**config.mk**
```make
export PLATFORM = asap7
export DESIGN_NAME = fetch_unit
export DESIGN_NICKNAME = d
export VERILOG_FILES = /design/src/rtl/fetch_unit.sv
export SDC_FILE = /design/constraint.sdc
export NUM_CORES = 1
export LEC_CHECK = 0
export BUFFER_PORTS_ARGS = -buffer_cell BUFx2_ASAP7_75t_R
export CORE_UTILIZATION = 50
export CORNER = TC
export DETAILED_ROUTE_END_ITERATION = 16
export MAX_ROUTING_LAYER = M5
export PLACE_DENSITY = 0.76
export SETUP_SLACK_MARGIN = 40.0
export SLEW_MARGIN = 30
export SYNTH_ARGS = -nofsm -noshare
export SYNTH_HDL_FRONTEND = slang
export SYNTH_SLANG_ARGS = --single-unit
```
**constraint.sdc**
```tcl
# times in ps, capacitances in fF
create_clock -name clk -period 290 [get_ports clk]
set_input_delay 43.5 -clock clk [delete_from_list [all_inputs] [get_ports clk]]
set_output_delay 43.5 -clock clk [all_outputs]
set_load 1 [all_outputs]
```
**src/rtl/fetch_unit.sv**
```systemverilog
// -----------------------------------------------------------------------------
// fetch_unit
// Instruction fetch stage. Owns the program counter, reads the opcode word over
// a req/ack memory handshake and, for jump opcodes (bits [15:8] in 0x14..0x24),
// also reads the following target word. The instruction is then held until the
// execute stage retires it, when the PC is loaded from the decision unit.
//
// Optional feature macro: FETCH_ALIGN_FAULT_EN
//   defined   : odd new_address on retire parks the unit in FAULT and raises
//               align_fault until rst.
//   undefined : bit 0 of new_address is silently cleared.
//
// Ports
//   clk                      in   system clock, rising edge
//   rst                      in   asynchronous active-high reset
//   mem_req                  out  memory read request (registered)
//   mem_addr                 out  memory read byte address (registered)
//   mem_ack                  in   read data valid, completes the request
//   mem_rdata                in   read data, sampled when mem_ack=1
//   instr_valid              out  instruction outputs valid and stable
//   instruction              out  current opcode word
//   peek_jump_address        out  jump target word, 0 for non-jumps
//   program_counter_address  out  byte address of last word of instruction
//   advance                  in   execute stage retires the instruction
//   new_address              in   next PC from the decision unit
//   align_fault              out  (FETCH_ALIGN_FAULT_EN only) misaligned PC
// -----------------------------------------------------------------------------
module fetch_unit #(
    parameter int                   WORD_SIZE    = 16,
    parameter logic [WORD_SIZE-1:0] RESET_VECTOR = {WORD_SIZE{1'b0}}
) (
    input  logic                 clk,
    input  logic                 rst,
    output logic                 mem_req,
    output logic [WORD_SIZE-1:0] mem_addr,
    input  logic                 mem_ack,
    input  logic [WORD_SIZE-1:0] mem_rdata,
    output logic                 instr_valid,
    output logic [WORD_SIZE-1:0] instruction,
    output logic [WORD_SIZE-1:0] peek_jump_address,
    output logic [WORD_SIZE-1:0] program_counter_address,
    input  logic                 advance,
    input  logic [WORD_SIZE-1:0] new_address
`ifdef FETCH_ALIGN_FAULT_EN
    ,
    output logic                 align_fault
`endif
);

`ifdef FETCH_ALIGN_FAULT_EN
    typedef enum logic [1:0] {
        FETCH_OP  = 2'd0,
        FETCH_TGT = 2'd1,
        READY     = 2'd2,
        FAULT     = 2'd3
    } state_t;
`else
    typedef enum logic [1:0] {
        FETCH_OP  = 2'd0,
        FETCH_TGT = 2'd1,
        READY     = 2'd2
    } state_t;
`endif

    // Jump opcodes carry a second word holding the target address.
    function automatic logic is_jump(input logic [7:0] opcode);
        return (opcode >= 8'h14) && (opcode <= 8'h24);
    endfunction

    state_t                 state_r;
    state_t                 state_nxt_s;
    logic [WORD_SIZE-1:0]   pc_r;
    logic [WORD_SIZE-1:0]   pc_nxt_s;
    logic [WORD_SIZE-1:0]   pc_plus2_s;
    logic [WORD_SIZE-1:0]   new_pc_s;
    logic                   mem_req_nxt_s;
    logic [WORD_SIZE-1:0]   mem_addr_nxt_s;
    logic                   valid_nxt_s;
    logic [WORD_SIZE-1:0]   instruction_nxt_s;
    logic [WORD_SIZE-1:0]   peek_nxt_s;
    logic [WORD_SIZE-1:0]   pca_nxt_s;
`ifdef FETCH_ALIGN_FAULT_EN
    logic                   fault_nxt_s;
`endif

    // Target word address; wraps modulo 2^WORD_SIZE.
    assign pc_plus2_s = pc_r + WORD_SIZE'(2);
    // Byte addresses of words are always even.
    assign new_pc_s   = new_address & ~WORD_SIZE'(1);

    // Next-state and next-output logic for the fetch sequencer.
    always_comb begin
        state_nxt_s       = state_r;
        pc_nxt_s          = pc_r;
        mem_req_nxt_s     = mem_req;
        mem_addr_nxt_s    = mem_addr;
        valid_nxt_s       = instr_valid;
        instruction_nxt_s = instruction;
        peek_nxt_s        = peek_jump_address;
        pca_nxt_s         = program_counter_address;
`ifdef FETCH_ALIGN_FAULT_EN
        fault_nxt_s       = align_fault;
`endif
        case (state_r)
            FETCH_OP: begin
                if (!mem_req) begin
                    // First cycle after reset: issue the opcode request.
                    mem_req_nxt_s  = 1'b1;
                    mem_addr_nxt_s = pc_r;
                end else if (mem_ack) begin
                    instruction_nxt_s = mem_rdata;
                    if (is_jump(mem_rdata[15:8])) begin
                        // Back-to-back request for the target word.
                        state_nxt_s    = FETCH_TGT;
                        mem_req_nxt_s  = 1'b1;
                        mem_addr_nxt_s = pc_plus2_s;
                    end else begin
                        state_nxt_s   = READY;
                        mem_req_nxt_s = 1'b0;
                        peek_nxt_s    = {WORD_SIZE{1'b0}};
                        pca_nxt_s     = pc_r;
                        valid_nxt_s   = 1'b1;
                    end
                end else begin
                    state_nxt_s = FETCH_OP;
                end
            end
            FETCH_TGT: begin
                if (mem_ack) begin
                    state_nxt_s   = READY;
                    mem_req_nxt_s = 1'b0;
                    peek_nxt_s    = mem_rdata;
                    pca_nxt_s     = pc_plus2_s;
                    valid_nxt_s   = 1'b1;
                end else begin
                    state_nxt_s = FETCH_TGT;
                end
            end
            READY: begin
                if (advance) begin
`ifdef FETCH_ALIGN_FAULT_EN
                    if (new_address[0]) begin
                        state_nxt_s   = FAULT;
                        fault_nxt_s   = 1'b1;
                        valid_nxt_s   = 1'b0;
                        mem_req_nxt_s = 1'b0;
                    end else begin
                        state_nxt_s    = FETCH_OP;
                        pc_nxt_s       = new_pc_s;
                        valid_nxt_s    = 1'b0;
                        mem_req_nxt_s  = 1'b1;
                        mem_addr_nxt_s = new_pc_s;
                    end
`else
                    state_nxt_s    = FETCH_OP;
                    pc_nxt_s       = new_pc_s;
                    valid_nxt_s    = 1'b0;
                    mem_req_nxt_s  = 1'b1;
                    mem_addr_nxt_s = new_pc_s;
`endif
                end else begin
                    state_nxt_s = READY;
                end
            end
`ifdef FETCH_ALIGN_FAULT_EN
            FAULT: begin
                // Sticky until rst.
                state_nxt_s   = FAULT;
                mem_req_nxt_s = 1'b0;
                valid_nxt_s   = 1'b0;
            end
`endif
            default: begin
                state_nxt_s   = FETCH_OP;
                mem_req_nxt_s = 1'b0;
                valid_nxt_s   = 1'b0;
            end
        endcase
    end

    // State, PC and registered output flops.
    always_ff @(posedge clk or posedge rst) begin
        if (rst) begin
            state_r                 <= FETCH_OP;
            pc_r                    <= RESET_VECTOR;
            mem_req                 <= 1'b0;
            mem_addr                <= {WORD_SIZE{1'b0}};
            instr_valid             <= 1'b0;
            instruction             <= {WORD_SIZE{1'b0}};
            peek_jump_address       <= {WORD_SIZE{1'b0}};
            program_counter_address <= {WORD_SIZE{1'b0}};
`ifdef FETCH_ALIGN_FAULT_EN
            align_fault             <= 1'b0;
`endif
        end else begin
            state_r                 <= state_nxt_s;
            pc_r                    <= pc_nxt_s;
            mem_req                 <= mem_req_nxt_s;
            mem_addr                <= mem_addr_nxt_s;
            instr_valid             <= valid_nxt_s;
            instruction             <= instruction_nxt_s;
            peek_jump_address       <= peek_nxt_s;
            program_counter_address <= pca_nxt_s;
`ifdef FETCH_ALIGN_FAULT_EN
            align_fault             <= fault_nxt_s;
`endif
        end
    end

endmodule

```
==> impl_results.md, run 1 <==
- Net switching power: 0.000789 W
- Arrival time reported for the critical path endpoint: 340 ps
- Port Buf Inserts: 98
- CTS sink cnt: 81
- Via density per instance: 6.65
- Layout cell share with drive strength beyond 1: 0.460
- Setup_tns: -0.390 ps
- Synthesized-area fraction occupied by ao, oa, aoi and oai cells: 0.266
- Final-report max-slew violation count: 0
- Detailed Route WL: 1520 µm
- Top achievable clock speed: 3440 MHz
- HPWL after detailed placement: 1070 µm
- Floorplan die width: 13.5 µm
- Clock tree from TritonCTS: done
- Average wire per standard cell: 1.92 µm
- Clock latency on the worst-skew pair: 67 ps
- Max-slew headroom: 0.503
- Crit-path slowest cell: DFFASRHQNx1
- Final count of negative-setup-slack endpoints: 1
- Finished Cell Area: 88.4 µm²
- Final count of hold timing violations: 0
- Maximum number of pins on one net before global-route repair: 82
- Worst slack at placement: 0.417 ps
- Part of the power in the clock network: 0.101
- Cell area after synthesis: 66.4 µm²
- Critical path cell sequence: OR5x1 -> BUFx6f -> OR5x1 -> XOR2x2 -> OR3x1 -> OA21x2
- Total power of the final layout: 0.00209 W
- 1st-iter DRT viols: 115
- Distinct cells, synth: 34
- Sequential fraction of the synthesis area: 0.462
- Crit path from: pc_r[2]$_DFFE_PP0P_
- Standby leakage power: 63.7 nW
- Combinational fraction of design power: 0.600
- Synthesized netlist cell count: 453
- Violated checks: negative setup slack
- Least setup slack across all paths after layout: -0.390 ps
- Core area: 130 µm²
- Detail Route Antenna Nets: 0
- Overflow after GRT: 0
- Site Rows: 42
- Sum of M4 wire segment lengths after detailed routing: 149 µm
- Via count of the first global-routing pass: 4979
- Crit-path max FO: 6
- Sw Share: 0.378
- Cts bufs inserted: 9
- Leading cell type in the layout, fill and taps excluded: BUFx2
- Maximum clock path buffer count: 2
- Longest individual stage delay on the worst path: 66 ps
- DR pass1 iterations: 4
- Clock transition at the registers of the reported paths: 28 ps
- Endpoint of the worst setup timing path: program_counter_address[11]$_DFFE_PP0P_
- Weighted congestion at the end of routability-driven global placement: 0.604
- DRC violation count after routing: 0
- Worst-case register-to-register setup slack: -0.4 ps
- Final antenna diode count: 0
- Status: complete, but fails checks
- Die boundary height: 13.5 µm
- Most used cells in the layout excluding fill and tap cells: 128 x BUFx2, 81 x DFFASRHQNx1, 81 x TIEHIx1
- Topmost layer with routed signal wires: M5
- Initial cell density of the core: 0.511
- Setup crit start kind: flop
- Placement-stage cell area: 80.6 µm²
- Period utilisation layout: 1.00
- Per-instance average area after synthesis: 0.147 µm²
- CTS HTree Levels: 3
- RSZ-0062 raised after global routing: true
- Clock skew: 4.67 ps
- Count of nets after finishing: 739
- Kind of critical path: flop to flop
- CTS Root Cell: BUFx4
- Top Ports: 102
- Power per cell area: 23600 nW/µm²
- Worst R2R End: program_counter_address[11]$_DFFE_PP0P_
- Die ar.: 183 µm²
- M3 layer wire length in the routed design: 755 µm
- Final standard cell utilization of the core: 0.681
- Critical Path End Type: flop
- Sequential fraction of design power: 0.299
- Worst hold path class: input port to async pin
- CP most frequent cell: OR5x1
- Measured slew at the worst slew-check pin: 159 ps
- Count of yosys warnings during synthesis: 1
- MaxCap Viol Count: 0
- Worst Reg2Reg Path Length in Cells: 6
- Total global-route track usage: 0.134
- Total via count after detailed routing: 5263
- VDD IR-drop max: 7.34 mV
- Area delta synth->final: 33.1%
- Simple logic cell fraction of the synthesized area: 0.135
- Combinational family with the most area after synthesis: compound AO/OA/AOI/OAI gates
- Synthesized-area fraction occupied by adder cells: 0
- Worst R2R Start: pc_r[2]$_DFFE_PP0P_
- M2 Routed Length: 529 µm
- Number of storage elements in the synthesis netlist: 81
- Crit path required time: 340 ps
- Cell-internal power: 0.00130 W
- XOR/XNOR Fraction of Synth Area: 0.0490
- Minimum clock period: 290 ps
- First-pass GRT wire length: 2390 µm
-- cell type report --
cell class	count	area (µm²)
multi-input combinational	266	30.6
clock buffer	10	1.09
timing repair buffer	191	15.8
sequential	81	30.7
tap	84	2.45
tie	83	3.63
inverter	71	3.21
fill	648	41.5
clock inverter	6	0.831
-- registers in the layout, summed over array words and instances, names as in the netlist --
register,flops
mem_addr,15
program_counter_address,15
peek_jump_address,16
instruction,16
state_r,2
instr_valid,1
mem_req,1
pc_r,15
-- per-layer routing --
metal | GRT usage | vias up
M1 | - | 1954
M2 | 0.233 | 2854
M3 | 0.202 | 370
M4 | 0.0311 | 85
M5 | 0.0395 | 0
M6 | - | 0
M7 | - | -
-- cells by family (layout without fill, tap and decap cells) --
logic type | Yosys count | in the layout
buf+inv | 104 | 278
flops | 81 | 81
compound gates | 152 | 152
xor+xnor | 20 | 20
other cells | 2 | 83
simple gates | 94 | 94
-- per-stage QoR --
stage                     hold slack, ps  std cells
after global routing                7.36        792
after detailed placement            57.5        721
final                               9.11        792
after CTS                           9.16        781
after floorplan                     50.2        534
after global placement              56.9        721
-- power groups by stage --
stage	Combinational [W]	Clock, W	Sequential (W)
2_1_floorplan	0.000873	0	0.000640
3_3_place_gp	0.00112	0	0.000632
3_5_place_dp	0.00113	0	0.000636
4_1_cts	0.00121	0.000212	0.000626
5_1_grt	0.00131	0.000223	0.000633
6_report	0.00125	0.000211	0.000625
-- worst min path at each step --
stage | end | depth (start not counted)
2_1_floorplan | peek_jump_address[0]$_DFFE_PP0P_ | 1
3_3_place_gp | mem_addr[10]$_DFFE_PP0P_ | 1
3_5_place_dp | mem_addr[10]$_DFFE_PP0P_ | 1
4_1_cts | peek_jump_address[1]$_DFFE_PP0P_ | 3
5_1_grt | peek_jump_address[7]$_DFFE_PP0P_ | 3
6_report | peek_jump_address[14]$_DFFE_PP0P_ | 3
-- critical path, delay by kind of cell, from the launching register on --
family	cells	cell delay, ps
flip-flops	1	66
AND/OR/NAND/NOR	3	123
AO/OA/AOI/OAI	1	21
buffers and inverters	1	26
XOR/XNOR	1	36
-- repair_timing --
action	4_1_cts	5_1_grt
gates resized for setup	27	10
hold endpoints to repair	40	0
setup buffers	13	9
hold buffers	30	0
pin swaps	29	18
gates cloned	1	2
setup endpoints to repair	79	69
-- cells in the mapped netlist --
cell | number | area, µm²
AOI21x1 | 14 | 1.63
TIELOx1 | 1 | 0.0437
AND3x1 | 4 | 0.350
OA211x2 | 10 | 1.17
AO21x1 | 24 | 2.10
AO221x1 | 9 | 1.31
XNOR2x2 | 3 | 0.481
AOI211x1 | 1 | 0.175
OR5x1 | 7 | 0.816
AO31x2 | 1 | 0.233
OA21x2 | 57 | 5.82
OA31x2 | 4 | 0.875
OAI21x1 | 10 | 1.17
BUFx6f | 2 | 0.292
TIEHIx1 | 1 | 0.0437
AO22x1 | 16 | 2.10
OR2x2 | 7 | 0.612
AO211x2 | 1 | 0.233
AND2x2 | 6 | 0.525
OA221x2 | 1 | 0.233
OR4x1 | 10 | 1.02
BUFx2 | 26 | 1.90
BUFx3 | 5 | 0.437
NOR2x1 | 6 | 0.525
OR3x1 | 27 | 2.36
NOR3x1 | 5 | 0.802
XOR2x2 | 14 | 2.25
AOI22x1 | 1 | 0.146
AOI221x1 | 1 | 0.204
XNOR2x1 | 3 | 0.525
INVx1 | 71 | 3.11
DFFASRHQNx1 | 81 | 30.7
NAND2x1 | 22 | 1.92
OA22x2 | 2 | 0.292
Note: power is estimated with default switching activity, not from simulation.
==> run 2: changes to the inputs <==
==> constraint.sdc (replaced) <==
# times in ps, capacitances in fF
create_clock -name clk -period 290 [get_ports clk]
set_input_delay 14.5 -clock clk [delete_from_list [all_inputs] [get_ports clk]]
set_output_delay 14.5 -clock clk [all_outputs]
set_load 1 [all_outputs]
==> run 2 against run 1 <==
  * The flow still finishes with violations (negative setup slack)
  * Non-clock buffer count is 48 higher
  * Clock-buffer cell count is 1 lower
  * Core utilization is 3.6 points higher
  * Clock power is 6% lower
  * Critical path depth stayed put
  * Worst hold slack worse by 6.7 ps
  * Power is 3.2% higher
  * Sequential cell count stayed put
==> impl_results.md, run 2 (synthesis results as in run 1) <==
- Status: complete, but fails checks
- Violated checks: negative setup slack
- Maximum number of pins on one net before global-route repair: 82 (unchanged)
- Worst hold path class: input port to flop
- Critical path cell sequence: BUFx3 -> OR5x1 -> OA21x2 -> OA31x2 -> OA211x2 -> AOI21x1
- Worst R2R Start: pc_r[3]$_DFFE_PP0P_
- Via density per instance: 6.76 (+1.8%)
- Initial cell density of the core: 0.511 (unchanged)
- Crit path required time: 338 ps (-2 ps)
- Worst Reg2Reg Path Length in Cells: 6 (unchanged)
- Critical Path End Type: flop
- Kind of critical path: flop to flop
- Final-report max-slew violation count: 0 (unchanged)
- Core area: 130 µm² (unchanged)
- Arrival time reported for the critical path endpoint: 338 ps (-2 ps)
- Final count of negative-setup-slack endpoints: 2 (+1)
- Final count of hold timing violations: 0 (unchanged)
- Standby leakage power: 69.1 nW (+8.6%)
- Clock latency on the worst-skew pair: 66 ps (about the same)
- Die ar.: 183 µm² (unchanged)
- DRC violation count after routing: 0 (unchanged)
- Crit-path slowest cell: OR5x1
- Sum of M4 wire segment lengths after detailed routing: 196 µm (+32%)
- M3 layer wire length in the routed design: 849 µm (+12%)
- DR pass1 iterations: 5 (+1)
- Setup_tns: -1.22 ps (-0.833 ps)
- Register cell area after layout: 30.7 µm² (unchanged)
- Worst Hold Launch: new_address[6]
- Leading cell type in the layout, fill and taps excluded: BUFx2
- Final antenna diode count: 0 (unchanged)
- Worst-case register-to-register setup slack: -0.7 ps (about the same)
- HPWL after detailed placement: 1060 µm (-0.91%)
- Total global-route track usage: 0.139 (+0.00477)
- Via count of the first global-routing pass: 5336 (+7.2%)
- Top Ports: 102 (unchanged)
- CTS HTree Levels: 3 (unchanged)
- Floorplan die width: 13.5 µm (unchanged)
- Clock tree from TritonCTS: done
- Longest individual stage delay on the worst path: 67 ps (about the same)
- Hold Path Stages: 4
- Die boundary height: 13.5 µm (unchanged)
- Worst Hold Endpoint: pc_r[6]$_DFFE_PP0P_
- Port Buf Inserts: 98 (unchanged)
- Power per cell area: 23200 nW/µm² (-2.0%)
- Least setup slack across all paths after layout: -0.738 ps (-0.348 ps)
- Crit-path max FO: 7 (+1)
- CTS Root Cell: BUFx4
- Count of nets after finishing: 789 (+6.8%)
- 1st-iter DRT viols: 179 (+56%)
- M2 Routed Length: 547 µm (+3.4%)
- MaxCap Viol Count: 0 (unchanged)
- Minimum clock period: 291 ps (+0.348 ps)
- Largest registers in the final layout: instruction (16), peek_jump_address (16)
- Max-slew headroom: 0.495 (-0.00791)
- Weighted congestion at the end of routability-driven global placement: 0.595 (-1.5%)
- Clock transition at the registers of the reported paths: 28 ps (about the same)
- Average wire per standard cell: 1.98 µm (+3.4%)
- RSZ-0062 raised after global routing: true
- WP buf/inv: 1 (unchanged)
- Area of the multi-input gates: 31.5 µm² (+2.8%)
- Overflow after GRT: 0 (unchanged)
- Detail Route Antenna Nets: 0 (unchanged)
- Area delta synth->final: 40.2%
- Site Rows: 42 (unchanged)
- Detailed Route WL: 1670 µm (+9.9%)
- Total via count after detailed routing: 5696 (+8.2%)
- First-pass GRT wire length: 2490 µm (+4.1%)
- Cts bufs inserted: 9 (unchanged)
- Setup crit start kind: flop
- Final standard cell utilization of the core: 0.717 (+0.0362)
- Top achievable clock speed: 3440 MHz (-0.12%)
- CTS sink cnt: 81 (unchanged)
- Clock skew: 4.37 ps (-0.307 ps)
- Filler cell count in the final layout: 602 (-7.1%)
- Measured slew at the worst slew-check pin: 162 ps (+2.53 ps)
- Worst R2R End: mem_addr[6]$_DFFE_PP0P_
- Maximum clock path buffer count: 2 (unchanged)
- Layout cell share with drive strength beyond 1: 0.511 (+0.0501)
- Topmost layer with routed signal wires: M5
- Family of cells with the greatest summed delay on the critical path: compound AO/OA/AOI/OAI gates
- VDD IR-drop max: 7.65 mV (+4.3%)
- Most used cells in the layout excluding fill and tap cells: 176 x BUFx2, 81 x DFFASRHQNx1, 81 x TIEHIx1
- Period utilisation layout: 1.00 (+0.00120)
==> run 2: how the worst max path moves through the flow <==
stage / startpoint / endpoint / slack [ps] / cells past startpoint
floorplan: pc_r[2]$_DFFE_PP0P_ / program_counter_address[11]$_DFFE_PP0P_ / -5 / 7
global placement: pc_r[2]$_DFFE_PP0P_ / program_counter_address[8]$_DFFE_PP0P_ / 3 / 6
detailed placement: pc_r[2]$_DFFE_PP0P_ / program_counter_address[8]$_DFFE_PP0P_ / -2 / 6
CTS: pc_r[1]$_DFFE_PP0P_ / program_counter_address[11]$_DFFE_PP0P_ / 0.6 / 6
global route: pc_r[2]$_DFFE_PP0P_ / mem_addr[14]$_DFFE_PP0P_ / -5 / 5
finish: pc_r[3]$_DFFE_PP0P_ / mem_addr[6]$_DFFE_PP0P_ / -0.7 / 6
==> run 2: worst register-to-register path, stage delays in order (launching register included) <==
cell and delay [ps]:
DFFASRHQNx1 65, BUFx3 32, OR5x1 68, OA21x2 32, OA31x2 24, OA211x2 37
AOI21x1 14
==> run 2: where the power goes <==
part / internal (W) / switching (W) / leakage [nW]
logic: 0.000714 / 0.000612 / 52.6
registers: 0.000552 / 0.0000786 / 14.7
clock network: 0.0000694 / 0.000130 / 1.86
total: 0.00134 / 0.000820 / 69.1
==> run 2: final cells by class <==
class                   count  area share
clock buffers               9     0.00987
clock inverters             7     0.00924
inverters                  71      0.0348
multi-input cells         268       0.338
flip-flops and latches     81       0.330
well taps                  84      0.0263
tie cells                  83      0.0390
repair buffers            239       0.212
==> run 2: layer usage <==
layer	global-route usage	up-vias
M7	-	-
M6	-	0
M5	0.0392	0
M4	0.0280	91
M3	0.222	491
M2	0.231	3059
M1	-	2055
==> run 2: stage by stage <==
step           cell area, µm²  std cells  hold WS [ps]  worst slack (ps)  total power, W
5_1_grt                  93.1        842         0.123             -4.57         0.00222
3_5_place_dp             80.0        715          40.0             -1.89         0.00175
4_1_cts                  89.6        822         0.190             0.556         0.00204
3_3_place_gp             80.0        715          39.7              2.80         0.00174
6_report                 93.1        842          2.40            -0.738         0.00216
2_1_floorplan            70.5        534          21.2             -5.15         0.00151
==> run 2: repair_timing <==
item,in CTS,in global routing
gates resized for setup,18,50
hold endpoints to repair,137,7
cloned,1,8
setup buffers,17,7
pin swaps,28,28
hold buffers,73,5
setup endpoints to repair,76,79
==> run 3: changes to the inputs <==
- PLACE_DENSITY: 0.76 -> 0.73
- clock period: 290 -> 380 ps (I/O delays scaled with it)
==> run 3 against run 2 <==
  * The run ends with negative hold slack unresolved
  * Global-route usage down 0.74 points
  * Sequential share of layout area up 3.2 points
  * Non-clock buffer count down 61
  * Setup slack better by 57 ps
  * Clock-buffer cell count up 4
  * Largest cell class is now registers
  * Combinational power down 39%
==> impl_results.md, run 3 (synthesis results as in run 1) <==
- Status: complete, but fails checks
- Violated checks: negative hold slack
- VDD IR-drop max: 5.32 mV (-30%)
- Detailed Route WL: 1460 µm (-13%)
- Clock latency on the worst-skew pair: 65 ps (about the same)
- Top achievable clock speed: 3090 MHz (-10%)
- Final count of hold timing violations: 3 (+3)
- Final count of negative-setup-slack endpoints: 0 (-2)
- Minimum clock period: 324 ps (+33.2 ps)
- Worst slack at placement: 66.0 ps (+67.9 ps)
- Measured slew at the worst slew-check pin: 182 ps (+20.2 ps)
- Final-report max-slew violation count: 0 (unchanged)
- Maximum clock path buffer count: 2 (unchanged)
- Largest registers in the final layout: instruction (16), peek_jump_address (16)
- Sw Share: 0.376 (-0.00481)
- Core area: 130 µm² (unchanged)
- Maximum number of pins on one net before global-route repair: 46 (-44%)
- Filler cell count in the final layout: 689 (+14%)
- Crit-path max FO: 12 (+5)
- Part of the power in the clock network: 0.114 (+0.022)
- Site Rows: 42 (unchanged)
- Leading cell type in the layout, fill and taps excluded: BUFx2
- Clock transition at the registers of the reported paths: 25 ps (-3 ps)
- Power per cell area: 17400 nW/µm² (-25%)
- Floorplan die width: 13.5 µm (unchanged)
- Die ar.: 183 µm² (unchanged)
- CTS sink cnt: 81 (unchanged)
- Crit-path slowest cell: DFFASRHQNx1
- Count of nets after finishing: 726 (-8.0%)
- Standby leakage power: 56.7 nW (-18%)
- Initial cell density of the core: 0.511 (unchanged)
- Setup_tns: 0 ps (+1.22 ps)
- Period utilisation layout: 0.853 (-0.150)
- Cts bufs inserted: 9 (unchanged)
- Final antenna diode count: 0 (unchanged)
- Critical Path End Type: flop
- DR pass1 iterations: 4 (-1)
- Kind of critical path: flop to flop
- Sequential fraction of design power: 0.339 (+0.047)
- Worst hold path class: input port to async pin
- HPWL after detailed placement: 1040 µm (-1.4%)
- DRC violation count after routing: 0 (unchanged)
- 1st-iter DRT viols: 155 (-13%)
- Number of buffers inserted to repair setup after CTS: 0 (-17)
- Area delta synth->final: 27.8%
- Die boundary height: 13.5 µm (unchanged)
- Total global-route track usage: 0.131 (-0.00743)
- CTS HTree Levels: 3 (unchanged)
- Port Buf Inserts: 98 (unchanged)
- Weighted congestion at the end of routability-driven global placement: 0.586 (-1.5%)
- Clock tree from TritonCTS: done
- Clock skew: 4.01 ps (-0.352 ps)
- RSZ-0062 raised after global routing: false
- Via density per instance: 6.66 (-1.5%)
- Arrival time reported for the critical path endpoint: 372 ps (+34 ps)
- Crit path required time: 428 ps (+90 ps)
- First-pass GRT wire length: 2340 µm (-6.1%)
- Via count of the first global-routing pass: 4883 (-8.5%)
- Top Ports: 102 (unchanged)
- Combinational fraction of design power: 0.547 (-0.068)
- WHS: -1.16 ps (-3.57 ps)
- Overflow after GRT: 0 (unchanged)
- Setup crit start kind: flop
- Total via count after detailed routing: 5191 (-8.9%)
- CTS Root Cell: BUFx4
- Detail Route Antenna Nets: 0 (unchanged)
- Most used cells in the layout excluding fill and tap cells: 164 x BUFx2, 81 x DFFASRHQNx1, 81 x TIEHIx1
- Longest individual stage delay on the worst path: 101 ps (+34 ps)
- MaxCap Viol Count: 0 (unchanged)
- Net switching power: 0.000555 W (-32%)
- Critical path cell sequence: OR3x1 -> OR5x1 -> XOR2x2 -> AO221x1 -> OA21x2
- Least setup slack across all paths after layout: 56.0 ps (+56.8 ps)
- Layout cell share with drive strength beyond 1: 0.433 (-0.0775)
- Average wire per standard cell: 1.87 µm (-5.6%)
- Max-slew headroom: 0.432 (-0.0631)
- Cell-internal power: 0.000922 W (-31%)
run 3: cell types whose count changed in the layout (fill, tap and decap cells not counted), sizes merged:
cell     before  now
INV          77   74
CKINVDC       1    0
OR2           9    7
BUF         248  191
run 3: final cells by class:
class	instances	area [µm²]	area share
clock buffer	13	1.57	0.0186
clock inverter	3	0.248	0.00292
inverter	71	3.12	0.0368
multi-input combinational	266	29.9	0.352
sequential	81	30.7	0.362
tap	84	2.45	0.0289
tie	83	3.63	0.0428
timing repair buffer	178	13.3	0.156
run 3: repair_timing:
action                                  in CTS  in global routing
endpoints found under the hold margin       89                  0
endpoints found under the setup margin       0                  0
hold buffers                                65                  0
gates resized for setup                      0                  0
run 3: worst paths after layout:
| kind | startpoint | to | slack (ps) | cells after the start |
|---|---|---|---|---|
| worst min-delay path | rst | program_counter_address[4]$_DFFE_PP0P_ | -1 | 3 |
| worst min register to register | mem_addr[10]$_DFFE_PP0P_ | mem_addr[10]$_DFFE_PP0P_ | 57 | 1 |
| worst max-delay path | mem_req$_DFFE_PP0P_ | mem_addr[14]$_DFFE_PP0P_ | 56 | 5 |
| worst max register to register | mem_req$_DFFE_PP0P_ | mem_addr[14]$_DFFE_PP0P_ | 56 | 5 |
| max in group asynchronous | rst | peek_jump_address[13]$_DFFE_PP0P_ | 252 | 4 |
| min in group clk | mem_rdata[0] | peek_jump_address[0]$_DFFE_PP0P_ | 5 | 4 |
run 3: worst max-delay path: cells and delay by family, from the launching register on:
kind / cells / cell delay (ps)
AND/OR/NAND/NOR: 2 / 115
XOR/XNOR: 1 / 40
flip-flops: 1 / 101
AO/OA/AOI/OAI: 2 / 47
run 3: through the flow:
| stage | instances | total power, W | util | area [µm²] | hold slack, ps |
|---|---|---|---|---|---|
| 6_report | 779 | 0.00148 | 0.654 | 84.9 | -1.16 |
| 5_1_grt | 779 | 0.00153 | 0.654 | 84.9 | 0.502 |
| 4_1_cts | 779 | 0.00148 | 0.654 | 84.9 | 2.72 |
| 3_5_place_dp | 698 | 0.00130 | 0.603 | 78.3 | 44.2 |
| 3_3_place_gp | 698 | 0.00129 | 0.603 | 78.3 | 44.2 |
| 2_1_floorplan | 534 | 0.00114 | - | 69.9 | 25.7 |
run 3: power by group through the flow:
| stage | Sequential (W) | Combinational, W | Clock (W) |
|---|---|---|---|
| 2_1_floorplan | 0.000488 | 0.000648 | 0 |
| 3_3_place_gp | 0.000507 | 0.000787 | 0 |
| 3_5_place_dp | 0.000509 | 0.000794 | 0 |
| 4_1_cts | 0.000500 | 0.000808 | 0.000170 |
| 5_1_grt | 0.000508 | 0.000847 | 0.000178 |
| 6_report | 0.000500 | 0.000808 | 0.000169 |
run 3: routing by layer:
| metal | global-route usage | wire (µm) |
|---|---|---|
| M5 | 0.0439 | 80 |
| M7 | - | 0 |
| M3 | 0.199 | 717 |
| M2 | 0.228 | 537 |
| M6 | - | 0 |
| M4 | 0.0250 | 123 |
